File: config.mk
export PLATFORM = ihp-sg13g2
export DESIGN_NAME = spi_slave_mode00
export DESIGN_NICKNAME = d
export VERILOG_FILES = /design/src/rtl/spi_pkg.sv /design/src/rtl/spi_sync_edge.sv /design/src/rtl/spi_slave_mode00.sv
export SDC_FILE = /design/constraint.sdc
export NUM_CORES = 1
export LEC_CHECK = 0
export ABC_AREA = 0
export BUFFER_PORTS_ARGS = -buffer_cell sg13g2_buf_2
export CELL_PAD_IN_SITES_DETAIL_PLACEMENT = 2
export CELL_PAD_IN_SITES_GLOBAL_PLACEMENT = 2
export CORE_UTILIZATION = 43
export CTS_CLUSTER_DIAMETER = 50
export DETAILED_ROUTE_END_ITERATION = 7
export GPL_TIMING_DRIVEN = 0
export PLACE_DENSITY = 0.84
export SLEW_MARGIN = 30
export SYNTH_ARGS = -nofsm -noshare
export SYNTH_HDL_FRONTEND = slang
export SYNTH_SLANG_ARGS = --single-unit
File: constraint.sdc
create_clock -name clk_i -period 3.3 [get_ports clk_i]
set_clock_uncertainty 0.05 [all_clocks]
set_input_delay 0.66 -clock clk_i [delete_from_list [all_inputs] [get_ports clk_i]]
set_output_delay 0.66 -clock clk_i [all_outputs]
set_load 0.05 [all_outputs]
File: src/rtl/spi_pkg.sv
// rtl/spi_pkg.sv - shared state type and word width for the mode-0 SPI responder
package spi_pkg;

    typedef enum logic {SLV_IDLE, SLV_ACTIVE} spi_slave_state_e;

    localparam int SPI_DATA_W = 8;

endpackage

File: src/rtl/spi_sync_edge.sv
// rtl/spi_sync_edge.sv - multi-flop synchroniser with one-cycle rise/fall strobes
module spi_sync_edge #(
    parameter int SYNC_STAGES = 2
) (
    input  logic clk_i,
    input  logic rst_i,
    input  logic din,
    output logic rise,
    output logic fall
);

    logic [SYNC_STAGES-1:0] sync;
    logic                   prev;

    // Resetting to 0 means a chip select held low through reset never looks like a new falling edge.
    always_ff @(posedge clk_i or negedge rst_i) begin
        if (!rst_i) begin
            sync <= '0;
            prev <= 1'b0;
        end else begin
            sync <= {sync[SYNC_STAGES-2:0], din};
            prev <= sync[SYNC_STAGES-1];
        end
    end

    assign rise = sync[SYNC_STAGES-1] & ~prev;
    assign fall = ~sync[SYNC_STAGES-1] & prev;

endmodule

File: src/rtl/spi_slave_mode00.sv
// rtl/spi_slave_mode00.sv - SPI mode-0 responder; SPI_SLAVE_BYTE_COUNT_EN adds n_rx_count_o
module spi_slave_mode00
    import spi_pkg::*;
#(
    parameter int DATA_W      = SPI_DATA_W,
    parameter int SYNC_STAGES = 2
) (
    input  logic              clk_i,
    input  logic              rst_i,
    input  logic              sclk_i,
    input  logic              cs_i,
    input  logic              mosi_i,
    output logic              miso_o,
    output logic              miso_oe_o,
    input  logic [DATA_W-1:0] tx_data_i,
    input  logic              tx_valid_i,
    output logic              tx_ready_o,
    output logic [DATA_W-1:0] rx_data_o,
    output logic              rx_valid_o,
    input  logic              rx_ready_i,
    output logic              overrun_o,
    output logic              busy_o
`ifdef SPI_SLAVE_BYTE_COUNT_EN
    ,
    output logic [9:0]        n_rx_count_o
`endif
);

    localparam int              CNT_W    = $clog2(DATA_W + 1);
    localparam logic [CNT_W-1:0] LAST_BIT = CNT_W'(DATA_W - 1);
    localparam logic [CNT_W-1:0] FULL_CNT = CNT_W'(DATA_W);

    spi_slave_state_e       state;
    logic [DATA_W-1:0]      tx_sh;
    logic [DATA_W-1:0]      tx_buf;
    logic                   tx_full;
    logic [DATA_W-2:0]      rx_sh;
    logic [CNT_W-1:0]       bit_cnt;
    logic [SYNC_STAGES-1:0] mosi_sync;
    logic                   mosi_s;
    logic                   sclk_rise, sclk_fall, cs_rise, cs_fall;
    logic                   byte_done, reload;
    logic [DATA_W-1:0]      reload_val;

    spi_sync_edge #(.SYNC_STAGES(SYNC_STAGES)) u_sclk_sync (
        .clk_i (clk_i),
        .rst_i (rst_i),
        .din   (sclk_i),
        .rise  (sclk_rise),
        .fall  (sclk_fall)
    );

    spi_sync_edge #(.SYNC_STAGES(SYNC_STAGES)) u_cs_sync (
        .clk_i (clk_i),
        .rst_i (rst_i),
        .din   (cs_i),
        .rise  (cs_rise),
        .fall  (cs_fall)
    );

    // Same depth as the sclk path so MOSI is sampled on the strobe of its own edge.
    always_ff @(posedge clk_i or negedge rst_i) begin
        if (!rst_i) mosi_sync <= '0;
        else        mosi_sync <= {mosi_sync[SYNC_STAGES-2:0], mosi_i};
    end
    assign mosi_s = mosi_sync[SYNC_STAGES-1];

    always_comb begin
        byte_done  = (state == SLV_ACTIVE) && !cs_rise && sclk_rise && (bit_cnt == LAST_BIT);
        reload     = ((state == SLV_IDLE) && cs_fall) ||
                     ((state == SLV_ACTIVE) && !cs_rise && sclk_fall && (bit_cnt == FULL_CNT));
        reload_val = tx_full ? tx_buf : (tx_valid_i ? tx_data_i : '0);
    end

    always_ff @(posedge clk_i or negedge rst_i) begin
        if (!rst_i) begin
            state      <= SLV_IDLE;
            tx_sh      <= '0;
            tx_buf     <= '0;
            tx_full    <= 1'b0;
            rx_sh      <= '0;
            bit_cnt    <= '0;
            rx_data_o  <= '0;
            rx_valid_o <= 1'b0;
            overrun_o  <= 1'b0;
        end else begin
            // A reload with an empty buffer takes tx_data_i directly, so the buffer stays empty.
            if (reload)
                tx_full <= 1'b0;
            else if (tx_valid_i && !tx_full) begin
                tx_buf  <= tx_data_i;
                tx_full <= 1'b1;
            end

            if (rx_valid_o && rx_ready_i)
                rx_valid_o <= 1'b0;

            case (state)
                SLV_IDLE: begin
                    if (cs_fall) begin
                        state     <= SLV_ACTIVE;
                        tx_sh     <= reload_val;
                        bit_cnt   <= '0;
                        overrun_o <= 1'b0;
                    end
                end
                SLV_ACTIVE: begin
                    if (cs_rise) begin
                        state   <= SLV_IDLE;
                        bit_cnt <= '0;
                        rx_sh   <= '0;
                    end else begin
                        if (sclk_rise) begin
                            rx_sh   <= {rx_sh[DATA_W-3:0], mosi_s};
                            bit_cnt <= bit_cnt + 1'b1;
                        end
                        if (byte_done) begin
                            rx_data_o  <= {rx_sh, mosi_s};
                            rx_valid_o <= 1'b1;
                            if (rx_valid_o && !rx_ready_i)
                                overrun_o <= 1'b1;
                        end
                        if (sclk_fall) begin
                            if (bit_cnt == FULL_CNT) begin
                                bit_cnt <= '0;
                                tx_sh   <= reload_val;
                            end else begin
                                tx_sh <= {tx_sh[DATA_W-2:0], 1'b0};
                            end
                        end
                    end
                end
                default: state <= SLV_IDLE;
            endcase
        end
    end

`ifdef SPI_SLAVE_BYTE_COUNT_EN
    always_ff @(posedge clk_i or negedge rst_i) begin
        if (!rst_i)
            n_rx_count_o <= '0;
        else if ((state == SLV_IDLE) && cs_fall)
            n_rx_count_o <= '0;
        else if (byte_done && (n_rx_count_o != 10'd1023))
            n_rx_count_o <= n_rx_count_o + 10'd1;
    end
`endif

    assign miso_oe_o  = (state == SLV_ACTIVE);
    assign miso_o     = (state == SLV_ACTIVE) ? tx_sh[DATA_W-1] : 1'b0;
    assign busy_o     = (state == SLV_ACTIVE);
    assign tx_ready_o = ~tx_full;

endmodule
==> reports/metrics.sh, run 1 <==
STATUS='complete, no violations'
POST-PLACE-WS_NS=1.52
SYNTH.TOP_CELLS.BY_AREA='sg13g2_dfrbpq_1 (62%), sg13g2_mux2_1 (15%), sg13g2_o21ai_1 (3.4%)'
SW_FRAC_OF_TOTAL=0.181
REG2REG_CAPTURE_POINT='rx_data_o[3]$_DFFE_PN0P_'
FANOUT_VIOLATIONS=0
SYNTH_COMPOUND_GATE_AREA_SHARE=0.0948
LAYOUT.AREA.SEQ_UM2=2300
TRITONCTS.NUM_BUFFERS=9
RR_STARTPOINT='u_sclk_sync.sync[1]$_DFF_PN0_'
CORE_AREA_UM2=8400
CP.REQUIRED_NS=2.59
GROUTE.USAGE.OVERALL=0.0599
RELSLEWSLACK=0.859
WORST-R2R-SETUP-SLACK_NS=1.87
TOP_LEVEL_I_O_COUNT=29
POWER.IR.VDD_WORST_mV=2.26
CRITPATHLAUNCH='busy_o$_DFF_PN0_'
P_INT_mW=1.08
SYNTH.TOP_CELL.AREA_SHARE=0.620
ARRIVAL_NS=1.05
FILLERINSTANCES=514
GRTUSAGEMETAL4=0
FMAX_MHz=567
DIEWIDTH_UM=128
FINAL.PERIOD_UTILIZATION=0.535
SYNTH.CELL_AREA_UM2=3710
GLOBAL_ROUTE_WIRE_LENGTH_BEFORE_REPAIR_UM=10600
GLOBALROUTEMETAL2UTIL=0.157
CTS.REPORTEDPATHS.CLKPINSLEW_NS=0.05
CLOCK_LATENCY_NS=0.24
CLOCK_TREE.BUFFER_DEPTH=2
NETLIST.TOP_CELL.BY_AREA='sg13g2_dfrbpq_1'
INITIAL_ANTENNA_VIOLATION_COUNT=0
NUMBER_OF_GLOBAL_ROUTE_VIAS_BEFORE_REPAIR=1638
FINAL_LAYOUT_SIZE_SUFFIX_GT1_FRAC=0.179
FINAL-HOLD-VIOLATION-COUNT=0
CTS_ROOT_BUFFER='sg13g2_buf_4'
GR-TOTAL-OVERFLOW=0
FINAL_CELL_COUNT_NO_FILL=224
SHARE_CLK_OF_TOTAL_POWER=0.172
FINAL.SETUP.WORST_SLACK_NS=1.54
FIRST_ITER_VIOLATIONS=78
SYN_AVG_CELL_AREA_UM2=21.5
DOMINANT_COMBINATIONAL_CELL_FAMILY_BY_AREA_AFTER_SYNTHESIS='multiplexers'
POWER.SHARE.COMBINATIONAL=0.136
REGISTER_SHARE_OF_TOTAL_POWER=0.692
WHS_NS=0.147
GRT_USE_METAL3=0.0902
WORST_SETUP_PATH_END_KIND='output port'
DRTANTENNAVIOLNETS=0
SETUP.WORST_PATH.CLASS='flop to output port'
PLACEDINSTANCEAREA_UM2=4060
POST-ROUTE-UTIL=0.499
GRT_SETUP_UNREPAIRED='no'
POWER_LEAKAGE_nW=279
FINAL.MIN_CLOCK_PERIOD_NS=1.76
NUMBER_OF_MAXIMUM_CAPACITANCE_CONSTRAINT_VIOLATIONS=0
NUM-NETS-FINAL=240
POST-CTS-SETUP-BUFFERS=0
DESIGN_POWER_TOTAL_mW=1.32
LAYOUT.CELLS.MOST_COMMON_LIST='sg13g2_dfrbpq_1 (47), sg13g2_mux2_1 (31), sg13g2_buf_2 (28)'
SETUP_VIOL=0
HOLD_PATH.CLASS='flop to flop'
PWR_DENSITY_CELL_nW_PER_UM2=314
TIMING_MAX_TRANSITION_VIOLATIONS_FINAL=0
POSTCTSRESIZEDCELLS=0
VIAS_PER_CELL=6.59
DP.CELLS=214
SYNTH_CELL_TYPES=23
HOLD_PATH_DEPTH=0
YS_SEQ_ELEMENTS=47
TAPCELL.INSERTED=0
DIODES=0
NON_FILLER_CELL_AREA_FINAL_UM2=4200
CTS_SINKS=47
WORST_SETUP_PATH_START_KIND='flop'
DIE_H_UM=128
DRT_DRC_VIOLATIONS_LEFT=0
CRITPATHCAPTURE='miso_o'
DETAILROUTE.VIA_COUNT=1477
WL_UM=6620
PLACE.PORT_BUFFERS=28
FLOORPLAN.INITIALDENSITY=0.442
DIEAREA_UM2=16400
SYNTH-XOR-AREA-SHARE=0
TIGHTEST_SLEW_NS=0.354
WORST-R2R-CELL-COUNT=6
CRITPATHMAXFANOUT=8
POSTSYNTHNETCOUNT=188
GLOBALROUTE.BUSIESTLAYER='Metal2'
GP_ROUTABILITY_CONGESTION=0.481
HTREE_NUM_LEVELS=3
AREAGROWTHSYNTHTOFINISH_PCT=13.0
DRT-WIRELENGTH-PER-CELL_UM=29.5
YOSYSSEQAREASHARE=0.620
LENGTH_OF_THE_FIRST_DETAILED_ROUTING_PASS_IN_ITERATIONS=4
YOSYSWARNINGS=1
HPWL_UM=4980
CLOCK_TREE_FROM_TRITONCTS='done'
LAYOUT_COMMONEST_CELL='sg13g2_dfrbpq_1'
P_SWITCHING_mW=0.238
HOLDBUFCOUNTCTS=0
GRT_START_MAX_NET_PINS=9
SYNTH_SIMPLE_GATE_AREA_FRAC=0.102
YOSYS-MUX-AREA-FRACTION=0.152
SETUP_TNS_NS=0
SYNTH_CELLS=173
FP-ROW-COUNT=24
MULTI_INPUT_AREA_UM2=1290
[worst min path at each step]
| stage | startpoint | endpoint | slack [ns] |
|---|---|---|---|
| after detailed placement | u_cs_sync.sync[0]$_DFF_PN0_ | u_cs_sync.sync[1]$_DFF_PN0_ | 0.14 |
| after floorplan | mosi_sync[0]$_DFF_PN0_ | mosi_sync[1]$_DFF_PN0_ | 0.13 |
| after global placement | u_sclk_sync.sync[0]$_DFF_PN0_ | u_sclk_sync.sync[1]$_DFF_PN0_ | 0.13 |
| final | u_sclk_sync.sync[0]$_DFF_PN0_ | u_sclk_sync.sync[1]$_DFF_PN0_ | 0.15 |
| after CTS | u_sclk_sync.sync[0]$_DFF_PN0_ | u_sclk_sync.sync[1]$_DFF_PN0_ | 0.15 |
| after global routing | u_sclk_sync.sync[0]$_DFF_PN0_ | u_sclk_sync.sync[1]$_DFF_PN0_ | 0.15 |
[synth_stat cells]
cell type         n
sg13g2_nand2b_1   3
sg13g2_a21oi_2    1
sg13g2_a221oi_1   1
sg13g2_nand4_1    1
sg13g2_or2_1      1
sg13g2_dfrbpq_1  47
sg13g2_nand3_1    6
sg13g2_buf_1      6
sg13g2_nand2_1   10
sg13g2_inv_1     11
sg13g2_a21o_1     8
sg13g2_nor2_1     4
sg13g2_and2_1     8
sg13g2_nor3_1     2
sg13g2_mux2_1    31
sg13g2_and3_1     1
sg13g2_nor2b_2    1
sg13g2_nor2b_1    5
sg13g2_o21ai_1   14
sg13g2_a22oi_1    2
sg13g2_buf_4      1
sg13g2_a21oi_1    8
sg13g2_nand3b_1   1
[power groups by stage]
stage                     Sequential, mW  Clock [mW]  Combinational (mW)
after detailed placement           0.923           0               0.177
after floorplan                    0.914           0               0.129
after global placement             0.918           0               0.168
after global routing               0.917       0.254               0.198
final                              0.913       0.227               0.179
after CTS                          0.912       0.232               0.181
[routing by layer]
layer / vias to the layer above / wire length (um)
Metal1: 738 / -
Metal2: 733 / 3630
Metal3: 6 / 2970
Metal4: 0 / 14
Metal5: - / 0
[registers in the layout, indices dropped and copies added, names as in the netlist]
name and cells:
rx_valid_o 1, u_cs_sync.prev 1, rx_sh 7, busy_o 1, u_cs_sync.sync 2, u_sclk_sync.sync 2, overrun_o 1, u_sclk_sync.prev 1
tx_buf 8, rx_data_o 8, bit_cnt 4, mosi_sync 2, tx_sh 8, tx_full 1
[kinds of logic (layout without fill, tap and decap cells)]
| logic type | Yosys count | count (layout) |
|---|---|---|
| flip-flops | 47 | 47 |
| multiplexers | 31 | 31 |
| AO/OA/AOI/OAI | 34 | 34 |
| AND/OR/NAND/NOR | 43 | 43 |
| buffers and inverters | 18 | 69 |
[critical path, stage by stage, from the launching register on]
cell and delay (ns):
sg13g2_dfrbpq_1 0.23, sg13g2_buf_1 0.12, sg13g2_buf_1 0.19, sg13g2_and2_1 0.13, sg13g2_buf_2 0.14
[cell type report]
cell class                      instances  share of cell area
Buffer                                  7              0.0138
Clock buffer                            9              0.0311
Clock inverter                          1             0.00130
Inverter                               11              0.0143
Multi-Input combinational cell        108               0.308
Sequential cell                        47               0.549
Timing Repair Buffer                   41              0.0830
Note: power is estimated with default switching activity, not from simulation.
==> run 2, diff against run 1 <==
--- a/config.mk
+++ b/config.mk
@@ -9,11 +9,11 @@
 export BUFFER_PORTS_ARGS = -buffer_cell sg13g2_buf_2
 export CELL_PAD_IN_SITES_DETAIL_PLACEMENT = 2
 export CELL_PAD_IN_SITES_GLOBAL_PLACEMENT = 2
-export CORE_UTILIZATION = 43
+export CORE_UTILIZATION = 40
 export CTS_CLUSTER_DIAMETER = 50
 export DETAILED_ROUTE_END_ITERATION = 7
 export GPL_TIMING_DRIVEN = 0
-export PLACE_DENSITY = 0.84
+export PLACE_DENSITY = 0.79
 export SLEW_MARGIN = 30
 export SYNTH_ARGS = -nofsm -noshare
 export SYNTH_HDL_FRONTEND = slang
==> constraint.sdc (replaced) <==
create_clock -name clk_i -period 1.8 [get_ports clk_i]
set_clock_uncertainty 0.05 [all_clocks]
set_input_delay 0.36 -clock clk_i [delete_from_list [all_inputs] [get_ports clk_i]]
set_output_delay 0.36 -clock clk_i [all_outputs]
set_load 0.05 [all_outputs]
==> reports/metrics.sh, run 2 (synthesized netlist as in run 1, its figures left out) <==
TAPCELL.INSERTED=0  # unchanged
NUMBER_OF_GLOBAL_ROUTE_VIAS_BEFORE_REPAIR=1581  # -3.5%
INITIAL_ANTENNA_VIOLATION_COUNT=0  # unchanged
DETAILROUTE.VIA_COUNT=1405  # -4.9%
VIAS_PER_CELL=6.27  # -4.9%
FP-ROW-COUNT=25  # +4.2%
WORST_SETUP_PATH_END_KIND='output port'
TOP_LEVEL_I_O_COUNT=29  # unchanged
NUM-NETS-FINAL=240  # unchanged
POWER_LEAKAGE_nW=323  # +16%
CP.REQUIRED_NS=1.39  # -1.20 ns
FANOUT_VIOLATIONS=0  # unchanged
AREAGROWTHSYNTHTOFINISH_PCT=13.0  # unchanged
HOLD_PATH_DEPTH=0  # unchanged
METAL3WIRELENGTH_UM=2860  # -3.7%
TIGHTEST_SLEW_NS=0.441  # +0.0864 ns
TRITONCTS.NUM_BUFFERS=9  # unchanged
LAYOUT.CELLS.MOST_COMMON_LIST='sg13g2_dfrbpq_1 (47), sg13g2_mux2_1 (31), sg13g2_buf_2 (28)'
FILLERINSTANCES=558  # +8.6%
HOLD_PATH_END='u_cs_sync.sync[1]$_DFF_PN0_'
POWER.IR.VDD_WORST_mV=3.30  # +46%
WORST-R2R-CELL-COUNT=6  # unchanged
FMAX_MHz=664
METAL2WIRELENGTH_UM=4110  # +13%
DIEAREA_UM2=17200  # +5.4%
FLOORPLAN.INITIALDENSITY=0.409  # -0.0325
WORST-R2R-SETUP-SLACK_NS=0.36  # -1.51 ns
GR-TOTAL-OVERFLOW=0  # unchanged
SETUP_VIOL=0  # unchanged
SETUP.WORST_PATH.CLASS='flop to output port'
FIRST_ITER_VIOLATIONS=117  # +50%
GRT_SETUP_UNREPAIRED='no'
STATUS='complete, no violations'
NUMBER_OF_MAXIMUM_CAPACITANCE_CONSTRAINT_VIOLATIONS=0  # unchanged
PLACE.PORT_BUFFERS=28  # unchanged
SETUP_TNS_NS=0  # unchanged
REG.LARGEST.LIST='rx_data_o: 8 flops, tx_buf: 8 flops, tx_sh: 8 flops'
HOLD_PATH.CLASS='flop to flop'
DRTANTENNAVIOLNETS=0  # unchanged
POST-CTS-SETUP-BUFFERS=0  # unchanged
ARRIVAL_NS=1.10  # +0.05 ns
GLOBAL_ROUTE_WIRE_LENGTH_BEFORE_REPAIR_UM=11300  # +6.0%
GROUTE.USAGE.OVERALL=0.0599  # about the same
FINAL.PERIOD_UTILIZATION=0.836
HTREE_NUM_LEVELS=3  # unchanged
TIMING_MAX_TRANSITION_VIOLATIONS_FINAL=0  # unchanged
RELSLEWSLACK=0.824  # -0.0345
POSTCTSRESIZEDCELLS=0  # unchanged
CLOCK_LATENCY_NS=0.23  # about the same
CLOCK_TREE.BUFFER_DEPTH=2  # unchanged
CTS.REPORTEDPATHS.CLKPINSLEW_NS=0.05  # about the same
FINAL.MIN_CLOCK_PERIOD_NS=1.51
REG2REG_CAPTURE_POINT='rx_data_o[7]$_DFFE_PN0P_'
DIEWIDTH_UM=131  # +2.7%
FINAL-HOLD-VIOLATION-COUNT=0  # unchanged
LENGTH_OF_THE_FIRST_DETAILED_ROUTING_PASS_IN_ITERATIONS=4  # unchanged
PWR_DENSITY_CELL_nW_PER_UM2=575  # +83%
WORST_SETUP_PATH_START_KIND='flop'
GP_ROUTABILITY_CONGESTION=0.478  # -0.62%
WL_UM=6980  # +5.4%
DRT-WIRELENGTH-PER-CELL_UM=31.1  # +5.4%
HPWL_UM=5450  # +9.3%
DRT_DRC_VIOLATIONS_LEFT=0  # unchanged
RR_STARTPOINT='u_sclk_sync.sync[1]$_DFF_PN0_'
CTS_SINKS=47  # unchanged
MULTI_INPUT_AREA_UM2=1290  # unchanged
WHS_NS=0.141  # -0.00652 ns
LAYOUT.AREA.SEQ_UM2=2300  # unchanged
CORE_AREA_UM2=9070  # +7.9%
CRITPATHMAXFANOUT=8  # unchanged
DIE_H_UM=131  # +2.7%
AMOUNT_OF_WIRE_ON_METAL4_AFTER_DETAILED_ROUTING_UM=2  # -86%
DIODES=0  # unchanged
LAYOUT_COMMONEST_CELL='sg13g2_dfrbpq_1'
CTS_ROOT_BUFFER='sg13g2_buf_4'
HOLD_PATH.STARTPOINT='u_cs_sync.sync[0]$_DFF_PN0_'
HOLDBUFCOUNTCTS=0  # unchanged
FINAL_LAYOUT_SIZE_SUFFIX_GT1_FRAC=0.179  # unchanged
GRT_START_MAX_NET_PINS=9  # unchanged
CLOCK_TREE_FROM_TRITONCTS='done'
==> run 2: per-layer routing <==
| metal | track usage | part of all wire |
|---|---|---|
| Metal2 | 0.165 | 0.59 |
| Metal3 | 0.0853 | 0.41 |
| Metal4 | 0 | 0.00029 |
| Metal5 | 0 | 0 |
==> run 2: layout make-up <==
type,count,share of cell area
Buffer,7,0.0138
Multi-Input combinational cell,108,0.308
Inverter,11,0.0143
Clock inverter,1,0.00130
Timing Repair Buffer,41,0.0830
Sequential cell,47,0.549
Clock buffer,9,0.0311
==> run 2: per-stage QoR <==
step	instance area (um2)	cells	power [mW]	util	worst slack (ns)
global route	4200	224	2.52	0.463	0.206
detailed placement	4060	214	2.03	0.448	0.270
global placement	3970	201	1.99	0.437	0.336
floorplan	3710	173	1.91	-	0.574
finish	4200	224	2.41	0.463	0.294
CTS	4200	224	2.43	0.463	0.284
==> run 2: power breakdown <==
part | total, mW | internal (mW) | switching (mW)
clock network | 0.407 | 0.185 | 0.222
registers | 1.67 | 1.62 | 0.0574
logic | 0.332 | 0.179 | 0.153
==> run 2: worst max-delay path by stage <==
stage / startpoint / to / slack (ns) / cells past startpoint
6_report: busy_o$_DFF_PN0_ / miso_o / 0.29 / 4
5_1_grt: busy_o$_DFF_PN0_ / miso_o / 0.21 / 4
4_1_cts: busy_o$_DFF_PN0_ / miso_o / 0.28 / 4
3_5_place_dp: tx_valid_i / tx_buf[4]$_DFFE_PN0P_ / 0.27 / 6
3_3_place_gp: tx_valid_i / tx_buf[6]$_DFFE_PN0P_ / 0.34 / 5
2_1_floorplan: tx_valid_i / tx_buf[0]$_DFFE_PN0P_ / 0.57 / 4
==> run 2: critical path, cell delays in order (launching register included) <==
cell and delay, ns:
sg13g2_dfrbpq_1 0.23, sg13g2_buf_1 0.14, sg13g2_buf_1 0.20, sg13g2_and2_1 0.14, sg13g2_buf_2 0.15
==> run 3, diff against run 2 <==
--- a/config.mk
+++ b/config.mk
@@ -9,11 +9,11 @@
 export BUFFER_PORTS_ARGS = -buffer_cell sg13g2_buf_2
 export CELL_PAD_IN_SITES_DETAIL_PLACEMENT = 2
 export CELL_PAD_IN_SITES_GLOBAL_PLACEMENT = 2
-export CORE_UTILIZATION = 40
+export CORE_UTILIZATION = 36
 export CTS_CLUSTER_DIAMETER = 50
 export DETAILED_ROUTE_END_ITERATION = 7
 export GPL_TIMING_DRIVEN = 0
-export PLACE_DENSITY = 0.79
+export PLACE_DENSITY = 0.75
 export SLEW_MARGIN = 30
 export SYNTH_ARGS = -nofsm -noshare
 export SYNTH_HDL_FRONTEND = slang
==> constraint.sdc (replaced) <==
create_clock -name clk_i -period 1.38 [get_ports clk_i]
set_clock_uncertainty 0.05 [all_clocks]
set_input_delay 0.276 -clock clk_i [delete_from_list [all_inputs] [get_ports clk_i]]
set_output_delay 0.276 -clock clk_i [all_outputs]
set_load 0.05 [all_outputs]
==> reports/metrics.sh, run 3 (synthesized netlist as in run 1, its figures left out) <==
CORE_AREA_UM2=9950  # +9.7%
SW_FRAC_OF_TOTAL=0.179  # -0.000460
REG2REG_CAPTURE_POINT='tx_sh[2]$_DFFE_PN0P_'
FINAL.PERIOD_UTILIZATION=0.925
CRITPATHMAXSTAGEDELAY_NS=0.22  # about the same
WORST_SETUP_PATH_END_KIND='output port'
WORST_PATH_MAX_DELAY_CELL='sg13g2_dfrbpq_1'
TIMING_MAX_TRANSITION_VIOLATIONS_FINAL=0  # unchanged
WORST_SETUP_PATH_START_KIND='flop'
NUMBER_OF_MAXIMUM_CAPACITANCE_CONSTRAINT_VIOLATIONS=0  # unchanged
DIEAREA_UM2=18600  # +8.1%
LAYOUT_COMMONEST_CELL='sg13g2_dfrbpq_1'
HOLDBUFCOUNTCTS=0  # unchanged
INITIAL_ANTENNA_VIOLATION_COUNT=0  # unchanged
DRT-WIRELENGTH-PER-CELL_UM=30.3  # -2.6%
WL_UM=6920  # -0.83%
WORST-R2R-CELL-COUNT=6  # unchanged
LAYOUT.AREA.SEQ_UM2=2300  # unchanged
ARRIVAL_NS=0.95  # -0.15 ns
CLOCK_TREE.BUFFER_DEPTH=2  # unchanged
NUM-NETS-FINAL=244  # +1.7%
DIODES=0  # unchanged
POWER_LEAKAGE_nW=374  # +16%
SETUP_TNS_NS=0  # unchanged
SETUP_VIOL=0  # unchanged
DETAILROUTE.VIA_COUNT=1418  # +0.93%
AMOUNT_OF_WIRE_ON_METAL4_AFTER_DETAILED_ROUTING_UM=3  # +50%
WORST-R2R-SETUP-SLACK_NS=0.12  # -0.24 ns
GROUTE.USAGE.OVERALL=0.0536  # -0.00629
CRITPATHCAPTURE='miso_o'
TOP_LEVEL_I_O_COUNT=29  # unchanged
HPWL_UM=5300  # -2.7%
CLOCK_TREE_FROM_TRITONCTS='done'
METAL2WIRELENGTH_UM=3830  # -6.9%
VIAS_PER_CELL=6.22  # -0.85%
FINAL-HOLD-VIOLATION-COUNT=0  # unchanged
LENGTH_OF_THE_FIRST_DETAILED_ROUTING_PASS_IN_ITERATIONS=4  # unchanged
GRT_SETUP_UNREPAIRED='no'
CTS_SINKS=47  # unchanged
GR-TOTAL-OVERFLOW=0  # unchanged
DESIGN_POWER_TOTAL_mW=3.15  # +31%
FINAL.MIN_CLOCK_PERIOD_NS=1.28
CTS_ROOT_BUFFER='sg13g2_buf_4'
CRITPATHLAUNCH='busy_o$_DFF_PN0_'
FMAX_MHz=784
SHARE_CLK_OF_TOTAL_POWER=0.170  # about the same
TAPCELL.INSERTED=0  # unchanged
P_INT_mW=2.59  # +31%
FP-ROW-COUNT=26  # +4.0%
LAYOUT.CELLS.MOST_COMMON_LIST='sg13g2_dfrbpq_1 (47), sg13g2_mux2_1 (31), sg13g2_buf_2 (29)'
AREAGROWTHSYNTHTOFINISH_PCT=14.6
REG.LARGEST.LIST='rx_data_o: 8 flops, tx_buf: 8 flops, tx_sh: 8 flops'
GRT_START_MAX_NET_PINS=9  # unchanged
GP_ROUTABILITY_CONGESTION=0.488  # +2.0%
METAL3WIRELENGTH_UM=3090  # +7.8%
STATUS='complete, no violations'
GLOBAL_ROUTE_WIRE_LENGTH_BEFORE_REPAIR_UM=10900  # -3.6%
FINAL_LAYOUT_SIZE_SUFFIX_GT1_FRAC=0.193  # +0.0144
RELSLEWSLACK=0.844  # +0.0194
SETUP.WORST_PATH.CLASS='flop to output port'
MULTI_INPUT_AREA_UM2=1300  # +0.28%
CTS.REPORTEDPATHS.CLKPINSLEW_NS=0.05  # about the same
P_SWITCHING_mW=0.564  # +30%
DIEWIDTH_UM=137  # +4.0%
CLOCK_LATENCY_NS=0.23  # about the same
DRT_DRC_VIOLATIONS_LEFT=0  # unchanged
CRITPATHMAXFANOUT=8  # unchanged
CRITICAL_PATH.CELL_CHAIN='buf_1 -> buf_4 -> and2_1 -> buf_2'
FANOUT_VIOLATIONS=0  # unchanged
FLOORPLAN.INITIALDENSITY=0.373  # -0.0363
REGISTER_SHARE_OF_TOTAL_POWER=0.693  # about the same
HTREE_NUM_LEVELS=3  # unchanged
TIGHTEST_SLEW_NS=0.392  # -0.0486 ns
PLACE.PORT_BUFFERS=28  # unchanged
PWR_DENSITY_CELL_nW_PER_UM2=741  # +29%
POWER.IR.VDD_WORST_mV=4.72  # +43%
FILLERINSTANCES=633  # +13%
FIRST_ITER_VIOLATIONS=48  # -59%
RR_STARTPOINT='u_cs_sync.sync[1]$_DFF_PN0_'
NUMBER_OF_GLOBAL_ROUTE_VIAS_BEFORE_REPAIR=1641  # +3.8%
DIE_H_UM=137  # +4.0%
CP.REQUIRED_NS=1.05  # -0.34 ns
POWER.SHARE.COMBINATIONAL=0.138  # about the same
DRTANTENNAVIOLNETS=0  # unchanged
HOLD_PATH.CLASS='input pin to flop'
TRITONCTS.NUM_BUFFERS=9  # unchanged
## run 3: power by group through the flow
stage / clock (mW) / sequential [mW] / combinational (mW)
2_1_floorplan: 0 / 2.19 / 0.309
3_3_place_gp: 0 / 2.20 / 0.403
3_5_place_dp: 0 / 2.21 / 0.429
4_1_cts: 0.552 / 2.19 / 0.438
5_1_grt: 0.602 / 2.20 / 0.478
6_report: 0.535 / 2.18 / 0.434
## run 3: what timing repair did
item                                    in CTS  in global routing
gates resized for setup                      2                  2
endpoints found under the hold margin        0                  0
endpoints found under the setup margin       8                 14
pin swaps                                    1                  1
setup buffers                                1                  3
## run 3: how the worst min path moves through the flow
stage | from | end | slack (ns) | cells after the start
after global routing | sclk_i | u_sclk_sync.sync[0]$_DFF_PN0_ | 0.06 | 1
final | sclk_i | u_sclk_sync.sync[0]$_DFF_PN0_ | 0.09 | 1
after CTS | cs_i | u_cs_sync.sync[0]$_DFF_PN0_ | 0.08 | 1
after floorplan | mosi_sync[0]$_DFF_PN0_ | mosi_sync[1]$_DFF_PN0_ | 0.13 | 0
after global placement | u_cs_sync.sync[0]$_DFF_PN0_ | u_cs_sync.sync[1]$_DFF_PN0_ | 0.13 | 0
after detailed placement | u_cs_sync.sync[0]$_DFF_PN0_ | u_cs_sync.sync[1]$_DFF_PN0_ | 0.14 | 0
## run 3: area by class of cell
| type | count | share of cell area |
|---|---|---|
| flip-flops and latches | 47 | 0.541 |
| repair buffers | 45 | 0.0947 |
| clock buffers | 9 | 0.0307 |
| clock inverters | 1 | 0.00128 |
| plain buffers | 7 | 0.0136 |
| multi-input cells | 108 | 0.304 |
| inverters | 11 | 0.0141 |
## run 3: layer usage
| metal | up-vias | track usage | share of wire |
|---|---|---|---|
| Metal5 | - | 0 | 0 |
| Metal4 | 0 | 0 | 0.00043 |
| Metal2 | 668 | 0.133 | 0.55 |
| Metal3 | 2 | 0.0862 | 0.45 |
| Metal1 | 748 | - | - |
## run 3: through the flow
| stage | setup WS [ns] | cells | hold WS, ns | utilization | cell area [um2] |
|---|---|---|---|---|---|
| final | 0.104 | 228 | 0.0853 | 0.427 | 4250 |
| after global routing | 0.00297 | 228 | 0.0606 | 0.427 | 4250 |
| after CTS | 0.00819 | 225 | 0.0760 | 0.423 | 4210 |
| after detailed placement | -0.0613 | 214 | 0.135 | 0.408 | 4060 |
| after global placement | 0.0161 | 201 | 0.135 | 0.398 | 3970 |
| after floorplan | 0.191 | 173 | 0.134 | - | 3710 |
## run 3: worst max-delay path, delay by kind of cell, from the launching register on
family,cells,cell delay (ns)
and+or+nand+nor,1,0.09
DFF,1,0.22
buffers and inverters,3,0.40
